===== src/rtl/sensor_pkg.sv =====
// sensor_pkg: shared frame constants, flag bit positions, state encoding and frame length.
package sensor_pkg;
  localparam logic [7:0] HEADER_DEFAULT = 8'hAA;
  localparam int FLAG_VALID = 0;
  localparam int FLAG_OVERRUN = 1;
  typedef enum logic [1:0] {IDLE, SHIFT, TAIL} state_t;
  function automatic int frame_len(input int n, input int w);
    return 3 + n * (2 * w + 1);
  endfunction
endpackage


===== src/rtl/sync_edge_det.sv =====
// sync_edge_det: 2-flop synchroniser plus rise/fall detector for an asynchronous pin.
module sync_edge_det #(
  parameter logic INIT = 1'b0
) (
  input  logic clk,
  input  logic rst_n,
  input  logic d,
  output logic q,
  output logic rise,
  output logic fall
);
  logic [2:0] s;
  always_ff @(posedge clk) s <= !rst_n ? {3{INIT}} : {s[1:0], d};
  assign q = s[1];
  assign rise = s[1] & ~s[2];
  assign fall = ~s[1] & s[2];
endmodule


===== src/rtl/spi_sensor_streamer.sv =====
// spi_sensor_streamer: latches sensor samples and streams them as a checksummed SPI mode-0 frame.
module spi_sensor_streamer
  import sensor_pkg::*;
#(
  parameter int N_SENSORS = 2,
  parameter int WORDS_PER_SENSOR = 7,
  parameter logic [7:0] HEADER = HEADER_DEFAULT
) (
  input  logic clk,
  input  logic rst_n,
  input  logic [N_SENSORS-1:0] sample_valid,
  input  logic [N_SENSORS*WORDS_PER_SENSOR*16-1:0] sample_data,
  input  logic sck,
  input  logic cs_n,
  input  logic sdi,
  output logic sdo,
  input  logic load,
  output logic done,
  output logic frame_done,
  output logic frame_abort
);
  localparam int N = N_SENSORS;
  localparam int W = WORDS_PER_SENSOR;
  localparam int L = frame_len(N, W);
  localparam int FB = L * 8;
  localparam int CW = $clog2(FB + 1);
  state_t state, state_d;
  logic sck_q, sck_rise, sck_fall, cs_q, cs_rise, cs_fall, load_q, load_rise, load_fall;
  logic snap, adv, fin, abort, armed;
  logic [1:0] settle;
  logic [N*W*16-1:0] hold;
  logic [N-1:0] valid, ovr;
  logic [7:0] seq, sum, flags;
  logic [15:0] word;
  logic [FB-1:0] frame, sh;
  logic [CW-1:0] cnt;
  logic unused;
  sync_edge_det #(.INIT(1'b0)) u_sck (.clk(clk), .rst_n(rst_n), .d(sck), .q(sck_q), .rise(sck_rise), .fall(sck_fall));
  sync_edge_det #(.INIT(1'b1)) u_cs (.clk(clk), .rst_n(rst_n), .d(cs_n), .q(cs_q), .rise(cs_rise), .fall(cs_fall));
  sync_edge_det #(.INIT(1'b0)) u_load (.clk(clk), .rst_n(rst_n), .d(load), .q(load_q), .rise(load_rise), .fall(load_fall));
  assign unused = &{1'b0, sdi, sck_q, sck_rise, load_q, load_fall};
  always_comb begin
    frame = '0;
    word = '0;
    flags = '0;
    sum = seq;
    frame[FB-1 -: 8] = HEADER;
    frame[FB-9 -: 8] = seq;
    for (int i = 0; i < N; i++) begin
      for (int j = 0; j < W; j++) begin
        word = hold[(i*W+j)*16 +: 16];
        frame[FB-17-(i*(2*W+1)+2*j)*8 -: 16] = word;
        sum = sum + word[15:8] + word[7:0];
      end
      flags = '0;
      flags[FLAG_VALID] = valid[i];
      flags[FLAG_OVERRUN] = ovr[i];
      frame[FB-17-(i*(2*W+1)+2*W)*8 -: 8] = flags;
      sum = sum + flags;
    end
    frame[7:0] = sum;
  end
  always_comb begin
    state_d = state;
    snap = 1'b0;
    adv = 1'b0;
    fin = 1'b0;
    abort = 1'b0;
    case (state)
      IDLE: begin
        snap = cs_fall && armed;
        state_d = snap ? SHIFT : IDLE;
      end
      SHIFT: begin
        abort = cs_rise;
        adv = sck_fall && !cs_rise;
        state_d = cs_rise ? IDLE : (adv && cnt == CW'(FB - 1)) ? TAIL : SHIFT;
      end
      TAIL: begin
        fin = cs_rise;
        state_d = cs_rise ? IDLE : TAIL;
      end
      default: state_d = IDLE;
    endcase
  end
  // armed blocks a frame from starting when reset releases with cs_n already low
  always_ff @(posedge clk) begin
    if (!rst_n) begin
      state <= IDLE;
      seq <= '0;
      valid <= '0;
      ovr <= '0;
      hold <= '0;
      sh <= '0;
      cnt <= '0;
      sdo <= 1'b0;
      done <= 1'b0;
      frame_done <= 1'b0;
      frame_abort <= 1'b0;
      settle <= '0;
      armed <= 1'b0;
    end else begin
      state <= state_d;
      frame_done <= fin;
      frame_abort <= abort;
      settle <= settle + {1'b0, settle != 2'd3};
      armed <= armed | (settle == 2'd3 && cs_q);
      sdo <= snap ? frame[FB-1] : adv ? sh[FB-1] : sdo & (state_d == SHIFT);
      sh <= snap ? frame << 1 : adv ? sh << 1 : sh;
      cnt <= snap ? '0 : adv ? cnt + CW'(1) : cnt;
      seq <= seq + {7'b0, fin};
      valid <= snap ? sample_valid : valid | sample_valid;
      ovr <= snap ? '0 : ovr | (valid & sample_valid);
      done <= state == IDLE ? !snap && !load_rise && (done || |sample_valid) : cs_rise && |(valid | sample_valid);
      for (int i = 0; i < N; i++)
        if (sample_valid[i]) hold[i*W*16 +: W*16] <= sample_data[i*W*16 +: W*16];
    end
  end
endmodule


===== config.mk =====
export PLATFORM = asap7
export DESIGN_NAME = spi_sensor_streamer
export DESIGN_NICKNAME = d
export VERILOG_FILES = /design/src/rtl/sensor_pkg.sv /design/src/rtl/sync_edge_det.sv /design/src/rtl/spi_sensor_streamer.sv
export SDC_FILE = /design/constraint.sdc
export NUM_CORES = 1
export LEC_CHECK = 0
export BUFFER_PORTS_ARGS = -buffer_cell BUFx4_ASAP7_75t_R
export CORE_MARGIN = 0.75
export CORE_UTILIZATION = 55
export CORNER = BC
export CTS_CLUSTER_DIAMETER = 8
export CTS_CLUSTER_SIZE = 30
export DETAILED_ROUTE_END_ITERATION = 10
export HOLD_SLACK_MARGIN = 3.0
export PLACE_DENSITY_LB_ADDON = 0.1
export SYNTH_ARGS = -nofsm -noshare
export SYNTH_HDL_FRONTEND = slang
export SYNTH_HIERARCHICAL = 1
export SYNTH_MINIMUM_KEEP_SIZE = 0
export SYNTH_SLANG_ARGS = --single-unit

===== constraint.sdc =====
# times in ps, capacitances in fF
create_clock -name clk -period 1350 [get_ports clk]
set_input_delay 202.5 -clock clk [delete_from_list [all_inputs] [get_ports clk]]
set_output_delay 202.5 -clock clk [all_outputs]
set_load 3 [all_outputs]

==> summary.md, run 1 <==
| Metric | Value |
|---|---|
| CP cell instances | INVx1 -> FAx1 -> FAx1 -> FAx1 -> FAx1 -> FAx1 -> INVx1 -> FAx1 -> NOR3x2 -> FAx1 -> INVx1 -> FAx1 -> MAJx2 -> MAJx2 -> MAJx2 -> MAJx2 -> XNOR2x1 -> AO22x1 |
| Clk sink count | 526 |
| Vias in the first global route | 23.4k |
| Worst-skew pair later-pin latency | 74 ps |
| I/O Buffers | 234 |
| Worst-path fanout max | 4 |
| Yosys warns | 35 |
| Status | complete, but fails checks |
| Total power | 3340 uW |
| Setup Total Neg Slack | 0 ps |
| Fraction of layout cells with a size suffix above 1 | 37.7% |
| Setup Viol. Count Final | 0 |
| Post-synthesis cell area | 392 um^2 |
| 1st-pass router iterations | 4 |
| Worst slew pin tran | 375 ps |
| Cts hold-fix bufs | 0 |
| Vert. Die Dim | 28.2 um |
| Max Slew Vio Count | 90 |
| Slowest cell on crit path | FAx1 |
| WL final | 7820 um |
| Startpoint Class | flop |
| Overflow after GRT | 0 |
| Post-route ant nets | 0 |
| Violated checks | max-slew violations |
| DRT iter0 DRCs | 810 |
| Crit path setup slack, layout | 637 ps |
| TritonCTS clock tree | built |
| Critical Path Most Common Cell | FAx1 |
| PD cells | 7800 nW/um^2 |
| CP Class | flop to flop |
| DRC viols | 0 |
| Drt wl/cell | 2.34 um |
| Die Footprint | 794 um^2 |
| Synth Instances | 3001 |
| Buf/Inv on CP | 3 |
| FILL cells | 3637 |
| Hold WC Path Type | flop to flop |
| Ports | 236 |
| Clk buf depth | 3 |
| Crit share post-route | 52.8% |
| HPWL after DPL | 5500 um |
| Root Buffer | BUFx8 |
| Postcts setup bufs | 0 |
| Placement Rows | 98 |
| Post-CTS Resized | 0 |
| H-tree depth | 2 |
| Maximum vdd drop | 12.0 mV |
| Leak Pwr | 0.300 uW |
| Endpoints failing hold | 0 |
| RSZ-0062 raised after global routing | false |
| Minimum clock period | 713 ps |
| Delay-heaviest family, CP | adder cells |
| Slew margin rel. | -17.1% |
| Max-Cap Viols | 0 |
| Dpl ws | 629 ps |
| Die width | 28.2 um |
| Dpl cells | 3276 |
| First-pass GRT wire length | 12200 um |
| DP Area | 409 um^2 |
| CP max stage delay | 90 ps |
| Setup crit end kind | flop |
| Worst-path clk slew | 17 ps |
| Fin nets | 3473 |
| Core ar. | 706 um^2 |
| Design Area, Final | 428 um^2 |
| Post-synthesis area per instance | 0.131 um^2 |
| Num CTS Buffers | 37 |
| Synthesized Nets | 3403 |
| GRT Total Usage | 11.8% |
| Cell Count, Final, Fillers Out | 3345 |
| Area Overhead vs Synth | 9.16% |
| WP data arrival | 772 ps |
| DR vias/cell | 7.57 |
| # diodes | 0 |
| Initial Util | 55.5% |
| Max Fclk | 1400 MHz |
| WP data required | 1409 ps |
| Largest net degree at the start of global routing | 155 |
| RD Place Congestion | 0.574 |
| Skew final | 9.87 ps |
| Routed via count | 25.3k |
flip-flops by register name, summed over array words and instances (netlist names):
name         flops
armed            1
cnt              9
done             1
frame_abort      1
frame_done       1
hold           224
ovr              2
sdo              1
seq              8
settle           2
sh             263
state            2
u_cs/s           3
u_load/s         3
u_sck/s          3
valid            2
metrics by stage:
stage	utilization [%]	hold WS (ps)
6_report	60.6	24.8
5_1_grt	60.6	28.0
4_1_cts	60.5	29.3
3_5_place_dp	57.9	31.4
3_3_place_gp	57.9	31.1
2_1_floorplan	-	30.2
cell usage in the layout, fill, tap and decap left out, drive strengths merged, types with 6 or more instances in the layout:
master     n
DFFHQN   526
NAND2    495
OA211    479
INV      433
BUF      291
FA       170
AND2     163
AO21     148
OA21     111
NOR2     106
XNOR2     57
AND3      24
XOR2      20
OR3       16
CKINVDC   12
OAI22      9
AND4       6
final cells by class:
type                    count  area (um^2)  area share [%]
multi-input cells        1837          204            47.7
flip-flops and latches    526          153            35.9
repair buffers            250         26.3            6.15
inverters                 419         18.5            4.33
clock buffers              41         12.5            2.91
well taps                 246         7.17            1.68
clock inverters            26         5.70            1.33
report_power, final:
part           switching [uW]  internal, uW
Sequential               24.2           612
Clock                     263           284
Combinational            1040          1120
Total                    1320          2010
worst reg2reg max path, stage delays in order (launching register included):
cell	delay (ps)
DFFHQNx1	41
INVx1	15
FAx1	54
FAx1	72
FAx1	64
FAx1	60
FAx1	39
INVx1	16
FAx1	90
NOR3x2	28
FAx1	60
INVx1	18
FAx1	24
MAJx2	26
MAJx2	23
MAJx2	21
MAJx2	22
XNOR2x1	9
AO22x1	18
final timing paths:
check	cells after the start	end	from	slack [ps]
hold reg to reg	1	u_cs/s[1]	u_cs/s[0]	25
hold / removal	1	u_cs/s[1]	u_cs/s[0]	25
setup reg to reg	18	sh[8]	hold[97]	637
setup / recovery	18	sh[8]	hold[97]	637
per-layer routing:
layer	wire length, um	vias up	track usage, %	part of all wire (%)
M7	0	-	0	0
M2	3030	14179	29.1	39
M4	723	228	2.62	9.2
M5	224	2	2.11	2.9
M3	3840	1381	23.6	49
M6	0	0	0	0
M1	-	9517	-	-
No activity file was read; power rests on OpenSTA's default activity.
==> inputs of run 2 (changes only) <==
- clock period: 1350 -> 590 ps (I/O delays scaled with it)
==> run 2 against run 1 <==
- sequential power up 130%
- routed wire length increased by 4.8%
- largest power group unchanged
- cell count increased by 6.8%
- global-route usage grew 0.56 points
- the run ends with negative setup slack unresolved
- hold slack gained 6.0 ps
- count of clock-buffer cells in the layout did not move
==> summary.md, run 2 (synthesis results as in run 1) <==
| Metric | Value |
|---|---|
| CP max stage delay | 65 ps (-25 ps) |
| DRT iter0 DRCs | 877 (+8.3%) |
| Combinational power share | 68.3% (+3.7 points) |
| Largest Register | sh |
| Initial Util | 55.5% (unchanged) |
| Largest net degree at the start of global routing | 191 (+23%) |
| Worst R2R Setup Slack | -57 ps (-694 ps) |
| Worst R2R Start | hold[14] |
| Maximum vdd drop | 32.1 mV (+170%) |
| Ports | 236 (unchanged) |
| Critical Path Most Common Cell | FAx1 |
| DP Area | 429 um^2 (+4.9%) |
| Die Footprint | 794 um^2 (unchanged) |
| Seq pwr share | 17.3% (-1.8 points) |
| Skew final | 6.74 ps (-3.13 ps) |
| Drt wl/cell | 2.29 um (-1.9%) |
| RD Place Congestion | 0.581 (+1.2%) |
| Fraction of layout cells with a size suffix above 1 | 42.4% (+4.7 points) |
| Hold WC Path Type | flop to flop |
| Hold depth | 1 (unchanged) |
| RR Endpoint | sh[8] |
| Area Overhead vs Synth | 14.2% |
| Vias in the first global route | 24.3k (+3.7%) |
| Clk network pwr share | 14.5% (-1.9 points) |
| CP Class | flop to flop |
| First-pass GRT wire length | 12700 um (+4.3%) |
| Worst slew pin tran | 270 ps (-105 ps) |
| Die width | 28.2 um (unchanged) |
| Switching share of power | 37.3% (-2.3 points) |
| Leak Pwr | 0.320 uW (+7.0%) |
| Routed via count | 26.3k (+3.9%) |
| DRC viols | 0 (unchanged) |
| Status | complete, but fails checks |
| Core ar. | 706 um^2 (unchanged) |
| Vert. Die Dim | 28.2 um (unchanged) |
| Worst-path fanout max | 2 (-2) |
| Slowest cell on crit path | FAx1 |
| I/O Buffers | 234 (unchanged) |
| Minimum clock period | 647 ps (-66.2 ps) |
| Hold Path Sink | u_cs/s[1] |
| Max Slew Vio Count | 0 (-100%) |
| Slew margin rel. | 15.6% (+33 points) |
| Setup crit end kind | flop |
| Post-route ant nets | 0 (unchanged) |
| Switch Pwr | 3120 uW (+140%) |
| Overflow after GRT | 0 (unchanged) |
| Num CTS Buffers | 35 (-5.4%) |
| Root Buffer | BUFx8 |
| R2r worst-path depth | 19 (+1) |
| H-tree depth | 2 (unchanged) |
| Number of flip-flops in the largest register | 263 (unchanged) |
| PD cells | 18700 nW/um^2 (+140%) |
| DR vias/cell | 7.36 (-2.7%) |
| Setup Viol. Count Final | 5 (+5) |
| TritonCTS clock tree | built |
| Commonest non-fill, non-tap cells in the layout | 526 x DFFHQNx1, 495 x NAND2x1, 479 x OA211x2 |
| HP Start | u_cs/s[0] |
| Setup Total Neg Slack | -143 ps (-143 ps) |
| Buf/Inv on CP | 3 (unchanged) |
| Fin nets | 3705 (+6.7%) |
| GRT Total Usage | 12.3% (+0.56 points) |
| Worst-path clk slew | 15 ps (-2 ps) |
| WP data required | 650 ps (-759 ps) |
| FILL cells | 3753 (+3.2%) |
| Delay-heaviest family, CP | adder cells |
| # diodes | 0 (unchanged) |
| Worst-skew pair later-pin latency | 71 ps (-3 ps) |
| WL final | 8200 um (+4.8%) |
| Startpoint Class | flop |
| Clk sink count | 526 (unchanged) |
| WP data arrival | 707 ps (-65 ps) |
| Endpoints failing hold | 0 (unchanged) |
| Design Area, Final | 447 um^2 (+4.6%) |
| Int Power | 5240 uW (+160%) |
| HPWL after DPL | 5910 um (+7.5%) |
| Clk buf depth | 3 (unchanged) |
| Max Fclk | 1550 MHz (+10%) |
| 1st-pass router iterations | 4 (unchanged) |
| RSZ-0062 raised after global routing | true |
| Max-Cap Viols | 0 (unchanged) |
| Most common cell after layout, fill and taps aside | DFFHQNx1 |
| Crit path setup slack, layout | -56.9 ps (-694 ps) |
| Largest regs | sh (263), hold (224), cnt (9) |
| Crit share post-route | 110% (+57 points) |
| Violated checks | negative setup slack |
| CP cell instances | INVx1 -> FAx1 -> FAx1 -> FAx1 -> FAx1 -> INVx1 -> FAx1 -> INVx1 -> FAx1 -> FAx1 -> FAx1 -> XNOR2x2 -> XNOR2x2 -> XNOR2x2 -> XNOR2x2 -> XNOR2x2 -> XNOR2x1 -> XNOR2x1 -> AO22x1 |
| Placement Rows | 98 (unchanged) |
-- run 2: cell types whose count changed in the layout (fill, tap and decap cells not counted), sizes merged --
cell	previous run	this run
INV	433	429
BUF	291	525
CKINVDC	12	11
-- run 2: routing by layer --
layer	wire (um)	GRT usage (%)
M2	3170	30.9
M3	4010	24.5
M4	781	2.62
M5	234	2.30
M6	1	0
M7	0	0
-- run 2: worst max-delay path by stage --
stage / from / to / slack [ps] / cells after the start
6_report: hold[14] / sh[8] / -57 / 19
2_1_floorplan: hold[73] / sh[8] / -41 / 18
3_3_place_gp: hold[14] / sh[8] / -56 / 19
5_1_grt: hold[162] / sh[8] / -76 / 23
4_1_cts: hold[166] / sh[8] / -54 / 22
3_5_place_dp: hold[14] / sh[8] / -64 / 19
-- run 2: what timing repair did --
item	in CTS	in global routing
pin swaps	49	18
setup endpoints to repair	6	6
resized for setup	11	3
endpoints found under the hold margin	0	0
cloned	0	0
setup buffers	5	3
hold buffers	0	0
-- run 2: power by group through the flow --
stage / Sequential [uW] / Combinational, uW / Clock (uW)
6_report: 1440 / 5700 / 1210
5_1_grt: 1450 / 5810 / 1250
4_1_cts: 1450 / 5700 / 1220
3_5_place_dp: 1490 / 4850 / 0
3_3_place_gp: 1490 / 4840 / 0
2_1_floorplan: 1490 / 4230 / 0
-- run 2: area by class of cell --
| type | instances | area (um^2) | share of cell area, % |
|---|---|---|---|
| Clock inverter | 21 | 5.09 | 1.14 |
| Tap cell | 246 | 7.17 | 1.60 |
| Sequential cell | 526 | 153 | 34.3 |
| Multi-Input combinational cell | 1837 | 204 | 45.6 |
| Clock buffer | 41 | 12.1 | 2.70 |
| Timing Repair Buffer | 484 | 46.8 | 10.5 |
| Inverter | 419 | 18.7 | 4.19 |
-- run 2: through the flow --
stage / power (uW) / hold slack (ps) / utilization [%] / cells / worst slack (ps)
6_report: 8360 / 30.8 / 63.4 / 3574 / -56.9
5_1_grt: 8510 / 26.1 / 63.4 / 3574 / -76.3
4_1_cts: 8360 / 26.0 / 63.3 / 3570 / -54.3
3_5_place_dp: 6340 / 31.1 / 60.8 / 3503 / -63.7
3_3_place_gp: 6320 / 31.2 / 60.8 / 3503 / -55.7
2_1_floorplan: 5720 / 30.2 / - / 3001 / -41.1
-- run 2: worst register-to-register path, stage delays in order, from the launching register on --
cell      delay [ps]
DFFHQNx1          39
INVx1             14
FAx1              56
FAx1              65
FAx1              61
FAx1              39
INVx1             14
FAx1              31
INVx1             17
FAx1              50
FAx1              56
FAx1              26
XNOR2x2           27
XNOR2x2           25
XNOR2x2           20
XNOR2x2           24
XNOR2x2           22
XNOR2x1           17
XNOR2x1           16
AO22x1            18
==> inputs of run 3 (changes only) <==
- CORE_UTILIZATION: 55 -> 50
==> run 3 against run 2 <==
- utilization decreased by 5.6 points
- highest routed layer is now M5
- hold slack got worse by 2.8 ps
- critical path type unchanged
- the flow finishes with violations (max-slew violations, negative setup slack)
- non-clock buffer count down 4
- via count barely moved
- critical path depth increased by 4
- critical endpoint unchanged
- power up 2.5%
- die area grew 9.5%
- first-iteration DRC count shrank 0.68%
- sequential power hardly changed
==> summary.md, run 3 (synthesis results as in run 1) <==
| Metric | Value |
|---|---|
| Max-Cap Viols | 0 (unchanged) |
| PD cells | 19100 nW/um^2 (+2.0%) |
| Die Footprint | 870 um^2 (+9.5%) |
| Max Slew Vio Count | 65 (+65) |
| CP max stage delay | 64 ps (about the same) |
| Delay-heaviest family, CP | adder cells |
| Fraction of layout cells with a size suffix above 1 | 42.4% (about the same) |
| WP data arrival | 700 ps (-7 ps) |
| Largest net degree at the start of global routing | 209 (+9.4%) |
| Number of flip-flops in the largest register | 263 (unchanged) |
| Ports | 236 (unchanged) |
| Violated checks | max-slew violations, negative setup slack |
| DR vias/cell | 7.33 (-0.38%) |
| WL final | 8330 um (+1.6%) |
| Slowest cell on crit path | FAx1 |
| Cts hold-fix bufs | 0 (unchanged) |
| Setup crit end kind | flop |
| Largest regs | sh (263), hold (224), cnt (9) |
| Placement Rows | 103 (+5.1%) |
| Switch Pwr | 3180 uW (+2.0%) |
| Endpoints failing hold | 0 (unchanged) |
| Switching share of power | 37.1% (-0.18 points) |
| Skew final | 10.2 ps (+3.41 ps) |
| Minimum clock period | 643 ps (-4.04 ps) |
| Slew margin rel. | -25.7% (-41 points) |
| CP startpoint | hold[154] |
| Most common cell after layout, fill and taps aside | DFFHQNx1 |
| Largest Register | sh |
| 1st-pass router iterations | 6 (+2) |
| Hold WC Path Type | primary input to flop |
| RD Place Congestion | 0.567 (-2.3%) |
| Worst R2R Start | hold[154] |
| Crit path setup slack, layout | -52.9 ps (+4.04 ps) |
| Vert. Die Dim | 29.5 um (+4.6%) |
| Final design utilization | 57.8% (-5.6 points) |
| I/O Buffers | 234 (unchanged) |
| DRC viols | 0 (unchanged) |
| Worst-path fanout max | 2 (unchanged) |
| Combinational power share | 67.7% (-0.6 points) |
| Crit share post-route | 109% (-0.68 points) |
| Critical Path Most Common Cell | FAx1 |
| Clk sink count | 526 (unchanged) |
| RSZ-0062 raised after global routing | true |
| Num CTS Buffers | 38 (+8.6%) |
| Status | complete, but fails checks |
| Int Power | 5390 uW (+2.8%) |
| Post-route ant nets | 0 (unchanged) |
| Worst-path clk slew | 15 ps (about the same) |
| Sequential cell area | 153 um^2 (unchanged) |
| Core ar. | 778 um^2 (+10%) |
| DRT iter0 DRCs | 871 (-0.68%) |
| Multi-input logic area | 204 um^2 (unchanged) |
| Maximum vdd drop | 38.7 mV (+21%) |
| CP cell instances | INVx2 -> FAx1 -> FAx1 -> INVx1 -> FAx1 -> INVx1 -> FAx1 -> BUFx3 -> FAx1 -> INVx1 -> FAx1 -> INVx1 -> FAx1 -> INVx1 -> FAx1 -> INVx1 -> FAx1 -> MAJx2 -> MAJx2 -> MAJx2 -> MAJx2 -> XNOR2x1 -> AO22x1 |
| Commonest non-fill, non-tap cells in the layout | 526 x DFFHQNx1, 495 x NAND2x1, 479 x OA211x2 |
| Leak Pwr | 0.322 uW (+0.49%) |
| First-pass GRT wire length | 12900 um (+1.1%) |
| TritonCTS clock tree | built |
| H-tree depth | 2 (unchanged) |
| HPWL after DPL | 5920 um (+0.24%) |
| WP data required | 647 ps (-3 ps) |
| Dpl ws | -55.8 ps (+7.92 ps) |
| HP Start | cs_n |
| # diodes | 0 (unchanged) |
| Hold WS | 28.0 ps (-2.83 ps) |
| Buf/Inv on CP | 8 (+5) |
| Startpoint Class | flop |
| Fin nets | 3704 (-0.027%) |
| Setup Total Neg Slack | -146 ps (-2.72 ps) |
| Root Buffer | BUFx8 |
| Clk network pwr share | 15.4% (+0.9 points) |
| Die width | 29.5 um (+4.6%) |
| Initial Util | 50.4% (-5.1 points) |
| Area Overhead vs Synth | 14.8% |
| Clk buf depth | 3 (unchanged) |
| Worst-skew pair later-pin latency | 76 ps (+5 ps) |
| Setup Viol. Count Final | 6 (+1) |
| Overflow after GRT | 0 (unchanged) |
| Max Fclk | 1560 MHz (+0.63%) |
| Routed via count | 26.3k (+0.034%) |
| GRT Total Usage | 11.5% (-0.80 points) |
| Seq pwr share | 16.9% (-0.4 points) |
| CP Class | flop to flop |
| FILL cells | 4062 (+8.2%) |
| Vias in the first global route | 24.3k (-0.078%) |
| Worst slew pin tran | 402 ps (+132 ps) |
| Drt wl/cell | 2.32 um (+1.2%) |
==> run 3: final cells by class <==
cell class	count	area share (%)
clock inverter	23	1.28
timing repair buffer	480	10.3
sequential	526	34.1
multi-input combinational	1837	45.4
tap	258	1.67
clock buffer	46	3.07
inverter	419	4.16
==> run 3: layer usage <==
layer	up-vias	wire length (um)	GRT usage [%]
M1	9980	-	-
M2	14675	3330	29.2
M3	1444	4040	22.9
M4	214	739	2.21
M5	0	218	2.02
M6	0	0	0
M7	-	0	0
==> run 3: path summary, 6_finish.rpt <==
kind / endpoint / slack [ps] / cells after the start
setup / recovery: sh[8] / -53 / 23
hold / removal: u_cs/s[0] / 28 / 3
setup reg to reg: sh[8] / -53 / 23
hold reg to reg: u_cs/s[1] / 34 / 1
==> run 3: per-stage QoR <==
stage               cells  cell area [um^2]  power (uW)
floorplan            3001               392        5720
global placement     3511               429        6470
detailed placement   3511               429        6460
CTS                  3584               449        8410
global route         3589               450        8800
finish               3589               450        8570
==> run 3: worst min-delay path: cells and delay by family <==
family                 cells  cell delay (ps)
and+or+nand+nor            1                5
buffers and inverters      2               21
==> run 3: what timing repair did <==
| action | in CTS | in global routing |
|---|---|---|
| resized for setup | 6 | 5 |
| setup buffers | 5 | 4 |
| pin swaps | 29 | 28 |
| setup endpoints to repair | 6 | 6 |
==> run 3: power by group through the flow <==
stage / Clock (uW) / Combinational [uW] / Sequential [uW]
after floorplan: 0 / 4230 / 1490
after global placement: 0 / 4980 / 1490
after detailed placement: 0 / 4970 / 1490
after CTS: 1340 / 5620 / 1450
after global routing: 1370 / 5980 / 1450
final: 1320 / 5800 / 1450
